`src/rtl/gf_mod_reduce_seq.sv`:
```
// Sequential GF(2^M) reduction of a (2M-1)-bit carry-less product modulo x^M + poly, one bit per cycle MSB first.
// Latency: M-1 reduction cycles after the accept edge; done_out is high during the cycle after the last step.
// Backpressure: ready_out is high only in IDLE; start_in is ignored while busy (one result per M cycles).
//
// Ports:
//   clk       - clock, all state updates on rising edge
//   rst       - synchronous active-high reset, overrides every other input
//   start_in  - request, sampled only while ready_out=1
//   prod_in   - (2M-1)-bit carry-less product, bit i = coefficient of x^i
//   poly_in   - (M+1)-bit field polynomial; bit M is implied 1, only [M-1:0] is kept
//   ready_out - block is idle and can accept start_in
//   done_out  - one-cycle pulse, res_out is new
//   res_out   - M-bit reduced result, held until the next done_out
module gf_mod_reduce_seq #(
  parameter int M = 8
) (
  input  logic           clk,
  input  logic           rst,
  input  logic           start_in,
  input  logic [2*M-2:0] prod_in,
  input  logic [M:0]     poly_in,
  output logic           ready_out,
  output logic           done_out,
  output logic [M-1:0]   res_out
);

  localparam int PW    = 2 * M - 1;
  localparam int CNT_W = (M > 2) ? $clog2(M) : 1;

  // Single bit at x^M; shifted by cnt it selects the bit being eliminated this step.
  localparam logic [PW-1:0] TOP_ONE = PW'(1) << M;

  typedef enum logic {
    IDLE   = 1'b0,
    REDUCE = 1'b1
  } state_t;

  state_t             state_q, state_d;
  logic [PW-1:0]      acc_q, acc_d;
  logic [M-1:0]       poly_q, poly_d;
  logic [CNT_W-1:0]   cnt_q, cnt_d;
  logic [M-1:0]       res_q, res_d;
  logic               done_q, done_d;

  // Full modulus x^M + poly_r aligned so its leading term sits at bit k = M + cnt.
  // XORing it in clears acc[k] and folds poly_r into acc[k-1:k-M] in one go.
  logic [PW-1:0]      red_mask;
  logic               top_hit;

  always_comb begin
    red_mask = PW'({1'b1, poly_q}) << cnt_q;
    top_hit  = |(acc_q & (TOP_ONE << cnt_q));
  end

  always_comb begin
    state_d = state_q;
    acc_d   = acc_q;
    poly_d  = poly_q;
    cnt_d   = cnt_q;
    res_d   = res_q;
    done_d  = 1'b0;

    case (state_q)
      IDLE: begin
        if (start_in) begin
          acc_d   = prod_in;
          poly_d  = poly_in[M-1:0];
          cnt_d   = CNT_W'(M - 2);
          state_d = REDUCE;
        end
      end

      REDUCE: begin
        if (top_hit) begin
          acc_d = acc_q ^ red_mask;
        end
        if (cnt_q == '0) begin
          // Last step: bits M and above are now all zero.
          res_d   = acc_d[M-1:0];
          done_d  = 1'b1;
          state_d = IDLE;
        end else begin
          cnt_d = cnt_q - CNT_W'(1);
        end
      end

      default: begin
        state_d = IDLE;
      end
    endcase
  end

  always_ff @(posedge clk) begin
    if (rst) begin
      state_q <= IDLE;
      acc_q   <= '0;
      poly_q  <= '0;
      cnt_q   <= '0;
      res_q   <= '0;
      done_q  <= 1'b0;
    end else begin
      state_q <= state_d;
      acc_q   <= acc_d;
      poly_q  <= poly_d;
      cnt_q   <= cnt_d;
      res_q   <= res_d;
      done_q  <= done_d;
    end
  end

  assign ready_out = (state_q == IDLE);
  assign done_out  = done_q;
  assign res_out   = res_q;

endmodule

```
`config.mk`:
```
export PLATFORM = ihp-sg13g2
export DESIGN_NAME = gf_mod_reduce_seq
export DESIGN_NICKNAME = d
export VERILOG_FILES = /design/src/rtl/gf_mod_reduce_seq.sv
export SDC_FILE = /design/constraint.sdc
export NUM_CORES = 1
export LEC_CHECK = 0
export ABC_AREA = 1
export ABC_CLOCK_PERIOD_IN_PS = 1850
export BUFFER_PORTS_ARGS = -buffer_cell sg13g2_buf_2
export CAP_MARGIN = 20
export CORE_MARGIN = 25
export CORE_UTILIZATION = 62
export CTS_CLUSTER_SIZE = 6
export DETAILED_ROUTE_END_ITERATION = 8
export HOLD_SLACK_MARGIN = 0.15
export PLACE_DENSITY_LB_ADDON = 0.2
export SLEW_MARGIN = 20
export SYNTH_ARGS = -nofsm -noshare
export SYNTH_HDL_FRONTEND = slang
export SYNTH_SLANG_ARGS = --single-unit
```
`constraint.sdc`:
```
create_clock -name clk -period 1.85 [get_ports clk]
set_input_delay 0.2775 -clock clk [delete_from_list [all_inputs] [get_ports clk]]
set_output_delay 0.2775 -clock clk [all_outputs]
set_load 0.05 [all_outputs]
```
==> results of run 1 <==
Yosys cell counts, drive strengths merged:
master and number:
nand2 66, nand3 49, a21oi 42, dfrbpq 36, inv 27, o21ai 19
nor2 17, buf 13, a22oi 8, xor2 5, xnor2 4, nor2b 3
nand2b 2, nor3 2, and2 1, tiehi 1
sequential cells by signal, summed over array words and instances, names as in the netlist:
| name | flops |
|---|---|
| acc_q | 15 |
| poly_q | 8 |
| res_out | 8 |
| cnt_q | 3 |
| done_out | 1 |
| state_q | 1 |
worst max-delay path, stage by stage, from the launching register on:
cell      delay, ns
dfrbpq_1       0.21
buf_1          0.23
nand2_2        0.12
nor2b_2        0.05
nor2_1         0.04
nand2_1        0.05
nand2_2        0.08
nand2_2        0.05
buf_1          0.15
nand2_1        0.08
nand2_1        0.06
nand3_1        0.09
a21oi_1        0.07
per-stage QoR:
step	area (um^2)	hold slack [ns]	setup slack [ns]
3_5_place_dp	4610	0.293	0.460
6_report	4760	0.217	0.427
3_3_place_gp	4610	0.287	0.486
4_1_cts	4760	0.219	0.440
5_1_grt	4760	0.208	0.303
2_1_floorplan	4290	0.275	0.780
report_power, final:
part           internal (W)  total (W)  switching [W]
logic              0.000122   0.000350       0.000228
registers           0.00113    0.00116      0.0000313
clock network      0.000185   0.000376       0.000191
total               0.00144    0.00189       0.000451
final cells by class:
class | count | area [um^2] | area share
inverters | 27 | 174 | 0.0366
flip-flops and latches | 36 | 1760 | 0.370
clock buffers | 9 | 131 | 0.0274
tie cells | 36 | 261 | 0.0549
multi-input cells | 218 | 1930 | 0.406
repair buffers | 57 | 477 | 0.100
clock inverters | 4 | 21.8 | 0.00457
metal layers:
layer | wire, um | global-route usage | part of all wire
Metal5 | 22 | 0 | 0.0029
Metal2 | 3980 | 0.162 | 0.52
Metal3 | 3360 | 0.0986 | 0.44
Metal4 | 290 | 0.000790 | 0.038
worst paths after layout:
kind	start	end	slack, ns	cells after the start
worst max register to register	cnt_q[1]	res_out[5]	0.43	12
worst min-delay path	rst	acc_q[6]	0.22	2
worst min register to register	poly_q[2]	poly_q[2]	0.30	2
worst max-delay path	cnt_q[1]	res_out[5]	0.43	12
kinds of logic after synthesis:
| group | after synthesis |
|---|---|
| other | 1 |
| buffers and inverters | 40 |
| DFF | 36 |
| AOI/OAI and AO/OA | 69 |
| and+or+nand+nor | 140 |
| xor gates and xnor gates | 9 |
==> out/results.ini, run 1 <==
[synthesis]
syn_area_um2 = 4030
synth_seq_cells = 36
synth_xor_xnor_area_share = 0.0324
ys_seq_area_frac = 0.437
yosys-top-cells-area = dfrbpq_1, nand3_1, nand2_1
yosysWarnings = 1
synth_comb_area_leader = simple AND/OR/NAND/NOR gates
synth_top_area_cell = dfrbpq_1
yosys.area.top_type_share = 0.437
muxShareOfSynthArea = 0
syn-mean-instance-area_um2 = 13.7
synthSimpleGateAreaFrac = 0.287
synthDistinctLibCells = 26
syn_inst = 295
synth_compound_area_frac = 0.160

[worst_setup_path]
setup.worst_path.start_class = flip-flop
endpoint_kind = flip-flop
required_ns = 1.95
cp.arrival_ns = 1.52
critPathKind = flip-flop to flip-flop
path_max_fanout = 8

[die]
tap_cells = 0
rows = 20
die_w_um = 131
start_util = 0.666
io_pins = 37
dieHeight_um = 131
die-area_um2 = 17100
coreArea_um2 = 6060

[clock_network]
clkSlewWorstSetupHoldPaths_ns = 0.05
postCtsResizedCells = 0
htree_levels = 3
clock_sinks = 36
cts_tree = done
cts_buffers = 9
cts_setup_buffers = 0
clockBufferDepth = 2
insertion_delay_ns = 0.23
postCtsHoldBufs = 0
root_buffer = buf_4

[pwr]
cellPowerDensity_nw_per_um2 = 396
p_total_w = 0.00189
peakVddDrop_v = 0.00415
leakagePower_nw = 99.3

[sta]
fmax_ghz = 0.703
fin_setup_tns_ns = 0
max_slew_margin = 0.908
worstMarginPinSlew_ns = 0.230
fanout_violations = 0
final-setup-viol-count = 0
period_needed_ns = 1.42
hold_violations = 0
report.final.slew_viol_count = 0
clock_skew_ns = 0.00856
grt_setup_unrepaired = no
timing.final.crit_share = 0.769

[detailed_routing]
dr_total_vias = 2123
drtIter0Drc = 132
wirelength_um = 7660
drc = 0
first_pass_iters = 4
ant_nets = 0
wire_per_inst_um = 19.8
vias_per_cell = 5.49

[layout]
final_cells = 387
fin_nets = 412
syn_to_final_growth_pct = 18.0
drive_gt1_frac = 0.155
final_cell_mix = nand2_1, nand3_1, a21oi_1, dfrbpq_1, tiehi
layout_commonest_cell = nand2_1
postLayoutCoreUtil = 0.786
n_antenna_cell = 0
num-fill-cells = 300

[job]
maxCapViolations = 0

[hold_path]
hp-class = primary input to flip-flop

[global_routing]
grt_pass1_wl_um = 12600
overflow = 0
antenna_found_initial = 0
track_usage = 0.0635
grt_pass1_vias = 2166
grt_max_degree = 9

[run_status]
outcome = finished, final reports clean

[placement]
dpl.hpwl_um = 5990
gp_congestion = 0.461
port_buffers = 35
dp.cells = 374

No activity file was read; power rests on OpenSTA's default activity.
==> run 2: changes to the inputs <==
--- a/config.mk
+++ b/config.mk
@@ -6,11 +6,11 @@
 export NUM_CORES = 1
 export LEC_CHECK = 0
 export ABC_AREA = 1
-export ABC_CLOCK_PERIOD_IN_PS = 1850
+export ABC_CLOCK_PERIOD_IN_PS = 1450
 export BUFFER_PORTS_ARGS = -buffer_cell sg13g2_buf_2
 export CAP_MARGIN = 20
 export CORE_MARGIN = 25
-export CORE_UTILIZATION = 62
+export CORE_UTILIZATION = 57
 export CTS_CLUSTER_SIZE = 6
 export DETAILED_ROUTE_END_ITERATION = 8
 export HOLD_SLACK_MARGIN = 0.15
==> constraint.sdc (replaced) <==
create_clock -name clk -period 1.45 [get_ports clk]
set_input_delay 0.2175 -clock clk [delete_from_list [all_inputs] [get_ports clk]]
set_output_delay 0.2175 -clock clk [all_outputs]
set_load 0.05 [all_outputs]
==> out/results.ini, run 2 (synthesized netlist as in run 1, its figures left out) <==
[clock_network]
clock_sinks = 36  ; unchanged
cts_buffers = 9  ; unchanged
insertion_delay_ns = 0.23  ; about the same
root_buffer = buf_4  ; unchanged
clkSlewWorstSetupHoldPaths_ns = 0.04  ; was 0.05 ns
clockBufferDepth = 2  ; unchanged
cts_tree = done  ; unchanged
htree_levels = 3  ; unchanged

[sta]
report.final.slew_viol_count = 0  ; unchanged
setup_slack_ns = 0.139  ; was 0.427 ns
hold_violations = 0  ; unchanged
final-setup-viol-count = 0  ; unchanged
clock_skew_ns = 0.00588  ; was 0.00856 ns
fanout_violations = 0  ; unchanged
timing.final.crit_share = 0.904  ; was 0.769
worstMarginPinSlew_ns = 0.192  ; was 0.230 ns
max_slew_margin = 0.924  ; was 0.908
period_needed_ns = 1.31  ; was 1.42 ns
fin_setup_tns_ns = 0  ; unchanged
fmax_ghz = 0.763  ; was 0.703 GHz
grt_setup_unrepaired = no  ; unchanged

[detailed_routing]
ant_nets = 0  ; unchanged
dr_total_vias = 2142  ; was 2,123
drc = 0  ; unchanged
vias_per_cell = 5.51  ; was 5.49
first_pass_iters = 4  ; unchanged
wire_per_inst_um = 20.7  ; was 19.8 um
wirelength_um = 8050  ; was 7660 um
drtIter0Drc = 144  ; was 132

[layout]
drive_gt1_frac = 0.162  ; was 0.155
largest_register_ff_count = 15  ; unchanged
final_cells = 389  ; was 387
fin_nets = 414  ; was 412
layout_commonest_cell = nand2_1  ; unchanged
syn_to_final_growth_pct = 18.8  ; was 18.0%
final_cell_mix = nand2_1, nand3_1, a21oi_1, buf_2, tiehi  ; was nand2_1, nand3_1, a21oi_1, dfrbpq_1, tiehi
regMostFlops = acc_q  ; unchanged
num-fill-cells = 352  ; was 300
n_antenna_cell = 0  ; unchanged

[die]
coreArea_um2 = 6630  ; was 6060 um^2
tap_cells = 0  ; unchanged
rows = 21  ; was 20
die-area_um2 = 18000  ; was 17,100 um^2
start_util = 0.608  ; was 0.666
dieHeight_um = 134  ; was 131 um
io_pins = 37  ; unchanged
die_w_um = 134  ; was 131 um

[pwr]
cellPowerDensity_nw_per_um2 = 502  ; was 396 nW/um^2
leakagePower_nw = 131  ; was 99.3 nW
peakVddDrop_v = 0.00503  ; was 0.00415 V

[worst_setup_path]
path_max_fanout = 8  ; unchanged
required_ns = 1.54  ; was 1.95 ns
cp.arrival_ns = 1.40  ; was 1.52 ns
slowest_delay_ns = 0.24  ; was 0.23 ns
endpoint_kind = flip-flop  ; unchanged
critPathKind = flip-flop to flip-flop  ; unchanged
slowest_stage = dfrbpq_1  ; was buf_1
setup.worst_path.start_class = flip-flop  ; unchanged
crit_chain = buf_2 > inv_8 > nand2_2 > nor2b_1 > nor2_1 > nand2_1 > nand2_2 > nand2_2 > buf_1 > nand2_1 > nand2_1 > nand3_1 > a21oi_1  ; was buf_1 > nand2_2 > nor2b_2 > nor2_1 > nand2_1 > nand2_2 > nand2_2 > buf_1 > nand2_1 > nand2_1 > nand3_1 > a21oi_1

[global_routing]
grt_max_degree = 9  ; unchanged
overflow = 0  ; unchanged
track_usage = 0.0634  ; was 0.0635
grt_pass1_vias = 2100  ; was 2,166
antenna_found_initial = 0  ; unchanged
grt_pass1_wl_um = 12800  ; was 12,600 um

[placement]
port_buffers = 35  ; unchanged
dpl.hpwl_um = 6480  ; was 5990 um
preCtsSetupSlack_ns = 0.0903  ; was 0.460 ns
dp.cells = 375  ; was 374
gp_congestion = 0.479  ; was 0.461

[job]
maxCapViolations = 0  ; unchanged

[run_status]
outcome = finished, final reports clean  ; unchanged

[hold_path]
hp-class = primary input to flip-flop  ; unchanged

run 2: cell count changes in the layout (fill, tap and decap cells not counted), sizes merged:
cell,delta
buf,+1
dlygate4sd3,+1
run 2: layout make-up:
cell class	count	area, um^2	share of cell area
Inverter	27	174	0.0364
Tie cell	36	261	0.0545
Clock inverter	4	21.8	0.00455
Clock buffer	9	131	0.0273
Sequential cell	36	1770	0.369
Multi-Input combinational cell	218	1930	0.403
Timing Repair Buffer	59	504	0.105
run 2: path summary, 6_finish.rpt:
path                             startpoint         end  slack, ns  depth (start not counted)
worst min register to register    poly_q[3]   poly_q[3]       0.30                          2
worst max register to register     cnt_q[1]  res_out[5]       0.14                         13
worst min-delay path            prod_in[14]   acc_q[14]       0.19                          3
worst max-delay path               cnt_q[1]  res_out[5]       0.14                         13
run 2: worst max-delay path: cells and delay by family (launching register included):
family / cells / cell delay (ns)
simple gates: 9 / 0.51
compound gates: 1 / 0.09
flops: 1 / 0.24
buf+inv: 3 / 0.33
run 2: layer usage:
| metal | GRT usage | routed length, um | up-vias |
|---|---|---|---|
| Metal1 | - | - | 1165 |
| Metal2 | 0.167 | 4410 | 918 |
| Metal3 | 0.0948 | 3300 | 59 |
| Metal4 | 0 | 326 | 0 |
| Metal5 | 0 | 0 | - |
run 2: timing repair:
| action | 4_1_cts | 5_1_grt |
|---|---|---|
| setup endpoints to repair | 0 | 11 |
| resized for setup | 0 | 3 |
| endpoints found under the hold margin | 0 | 1 |
| setup buffers | 0 | 0 |
| hold buffers | 0 | 1 |
run 2: where the power goes:
part	switching, W	internal, W
Combinational	0.000290	0.000159
Sequential	0.0000467	0.00144
Clock	0.000232	0.000235
Total	0.000569	0.00184
run 2: stage by stage:
stage | hold slack, ns | cell area (um^2) | utilization | total power (W)
2_1_floorplan | 0.275 | 4290 | - | 0.00183
3_3_place_gp | 0.288 | 4620 | 0.696 | 0.00192
3_5_place_dp | 0.296 | 4620 | 0.696 | 0.00194
4_1_cts | 0.152 | 4770 | 0.719 | 0.00241
5_1_grt | 0.166 | 4790 | 0.722 | 0.00252
6_report | 0.193 | 4790 | 0.722 | 0.00240
==> run 3: changes to the inputs <==
--- a/config.mk
+++ b/config.mk
@@ -14,7 +14,7 @@
 export CTS_CLUSTER_SIZE = 6
 export DETAILED_ROUTE_END_ITERATION = 8
 export HOLD_SLACK_MARGIN = 0.15
-export PLACE_DENSITY_LB_ADDON = 0.2
+export PLACE_DENSITY_LB_ADDON = 0.3
 export SLEW_MARGIN = 20
 export SYNTH_ARGS = -nofsm -noshare
 export SYNTH_HDL_FRONTEND = slang
==> out/results.ini, run 3 (synthesized netlist as in run 1, its figures left out) <==
[clock_network]
clkSlewWorstSetupHoldPaths_ns = 0.04  ; about the same
clock_sinks = 36  ; unchanged
cts_tree = done  ; unchanged
clockBufferDepth = 2  ; unchanged
htree_levels = 3  ; unchanged
root_buffer = buf_4  ; unchanged
cts_buffers = 9  ; unchanged
insertion_delay_ns = 0.22  ; was 0.23 ns
postCtsHoldBufs = 0  ; unchanged

[worst_setup_path]
path_max_fanout = 8  ; unchanged
endpoint_kind = flip-flop  ; unchanged
crit_buf_inv = 2  ; was 3
setup.worst_path.start_class = flip-flop  ; unchanged
required_ns = 1.55  ; was 1.54 ns
cp.arrival_ns = 1.38  ; was 1.40 ns
slowest_stage = dfrbpq_1  ; unchanged
cp_top_family = simple AND/OR/NAND/NOR gates  ; unchanged
slowest_delay_ns = 0.25  ; was 0.24 ns
critPathKind = flip-flop to flip-flop  ; unchanged
crit_top_cell = nand3_1
crit_chain = buf_2 > buf_1 > nand3_1 > nand3_1 > nand2_1 > nand3_1 > nand3_1 > a21oi_1  ; was buf_2 > inv_8 > nand2_2 > nor2b_1 > nor2_1 > nand2_1 > nand2_2 > nand2_2 > buf_1 > nand2_1 > nand2_1 > nand3_1 > a21oi_1

[pwr]
p_sw_w = 0.000560  ; was 0.000569 W
netSwitchingFraction = 0.234  ; was 0.236
leakagePower_nw = 131  ; about the same
power_frac_clock = 0.193  ; was 0.194
seqPwrFrac = 0.621  ; was 0.619
p_int_w = 0.00184  ; about the same
cellPowerDensity_nw_per_um2 = 501  ; was 502 nW/um^2
p_comb_frac = 0.186  ; was 0.187
peakVddDrop_v = 0.00301  ; was 0.00503 V

[detailed_routing]
ant_nets = 0  ; unchanged
drc = 0  ; unchanged
dr_total_vias = 2085  ; was 2,142
wirelength_um = 7710  ; was 8050 um
first_pass_iters = 4  ; unchanged
vias_per_cell = 5.36  ; was 5.51
wire_per_inst_um = 19.8  ; was 20.7 um
drtIter0Drc = 115  ; was 144

[global_routing]
grt_pass1_wl_um = 12600  ; was 12,800 um
globalRoutemetal2Util = 0.159  ; was 0.167
track_usage = 0.0617  ; was 0.0634
antenna_found_initial = 0  ; unchanged
grt_max_degree = 9  ; unchanged
grtUsagemetal3 = 0.0954  ; was 0.0948
gr-usage-metal4 = 0  ; unchanged
overflow = 0  ; unchanged
grt_pass1_vias = 2113  ; was 2,100
grt.busiest_layer = Metal2  ; unchanged

[sta]
max_slew_margin = 0.913  ; was 0.924
report.final.slew_viol_count = 0  ; unchanged
worstMarginPinSlew_ns = 0.218  ; was 0.192 ns
hold_violations = 0  ; unchanged
timing.final.crit_share = 0.888  ; was 0.904
fin_setup_tns_ns = 0  ; unchanged
clock_skew_ns = 0.00404  ; was 0.00588 ns
fanout_violations = 0  ; unchanged
period_needed_ns = 1.29  ; was 1.31 ns
fin_hold_ws_ns = 0.180  ; was 0.193 ns
grt_setup_unrepaired = no  ; unchanged
final-setup-viol-count = 0  ; unchanged
fmax_ghz = 0.777  ; was 0.763 GHz

[layout]
final_cells = 389  ; unchanged
regMostFlops = acc_q  ; unchanged
final_cell_mix = nand2_1, nand3_1, a21oi_1, buf_2  ; was nand2_1, nand3_1, a21oi_1, buf_2, tiehi
syn_to_final_growth_pct = 18.5  ; was 18.8%
layout_commonest_cell = nand2_1  ; unchanged
fin_nets = 414  ; unchanged
largest_register_ff_count = 15  ; unchanged
postLayoutCoreUtil = 0.721  ; was 0.722
n_antenna_cell = 0  ; unchanged
drive_gt1_frac = 0.159  ; was 0.162
num-fill-cells = 360  ; was 352
fin_area_um2 = 4780  ; was 4790 um^2

[hold_path]
hp-class = primary input to flip-flop  ; unchanged

[placement]
gp_congestion = 0.474  ; was 0.479
port_buffers = 35  ; unchanged
dpl.hpwl_um = 6300  ; was 6480 um
dp.cells = 376  ; was 375
placed_cell_area_um2 = 4620  ; about the same

[die]
rows = 21  ; unchanged
io_pins = 37  ; unchanged
dieHeight_um = 134  ; unchanged
die_w_um = 134  ; unchanged
start_util = 0.608  ; unchanged
tap_cells = 0  ; unchanged
die-area_um2 = 18000  ; unchanged
coreArea_um2 = 6630  ; unchanged

[run_status]
outcome = finished, final reports clean  ; unchanged

[job]
maxCapViolations = 0  ; unchanged

==> run 3: cell types whose count changed in the layout (fill, tap and decap cells not counted) <==
| cell | change |
|---|---|
| dfrbpq_1 | +1 |
| dlygate4sd3_1 | -1 |
| buf_1 | +1 |
| dfrbpq_2 | -1 |
==> run 3: stage by stage <==
step                setup WS [ns]  power, W
global route               0.0355   0.00252
floorplan                   0.380   0.00183
CTS                         0.157   0.00241
detailed placement          0.178   0.00194
global placement            0.216   0.00192
finish                      0.163   0.00240
==> run 3: worst reg2reg max path, stage delays in order, from the launching register on <==
cell and delay [ns]:
dfrbpq_1 0.25, buf_2 0.16, buf_1 0.18, nand3_1 0.15, nand3_1 0.08, nand2_1 0.09
nand3_1 0.08, nand3_1 0.09, a21oi_1 0.07
==> run 3: per-layer routing <==
| layer | up-vias | routed length [um] |
|---|---|---|
| Metal1 | 1165 | - |
| Metal2 | 886 | 4180 |
| Metal3 | 34 | 3360 |
| Metal4 | 0 | 176 |
| Metal5 | - | 0 |
==> run 3: path summary, 6_finish.rpt <==
| kind | endpoint | cells past startpoint | slack, ns | startpoint |
|---|---|---|---|---|
| worst max-delay path | res_out[5] | 8 | 0.16 | cnt_q[1] |
| worst min-delay path | acc_q[5] | 2 | 0.18 | rst |
| worst max register to register | res_out[5] | 8 | 0.16 | cnt_q[1] |
| worst min register to register | poly_q[2] | 2 | 0.30 | poly_q[2] |
==> run 3: layout make-up <==
type	count	area (um^2)	area share
Clock inverter	4	21.8	0.00456
Timing Repair Buffer	59	495	0.104
Tie cell	36	261	0.0547
Inverter	27	174	0.0364
Multi-Input combinational cell	218	1930	0.404
Clock buffer	9	131	0.0273
Sequential cell	36	1760	0.369
==> run 3: timing repair <==
item,CTS,global route
resized for setup,0,1
setup endpoints to repair,0,1
setup buffers,0,0
==> run 3: power groups by stage <==
stage	Sequential (W)	Clock, W	Combinational (W)
final	0.00149	0.000463	0.000446
after global routing	0.00149	0.000524	0.000501
after CTS	0.00149	0.000481	0.000441
after detailed placement	0.00150	0	0.000438
after global placement	0.00150	0	0.000424
after floorplan	0.00150	0	0.000327
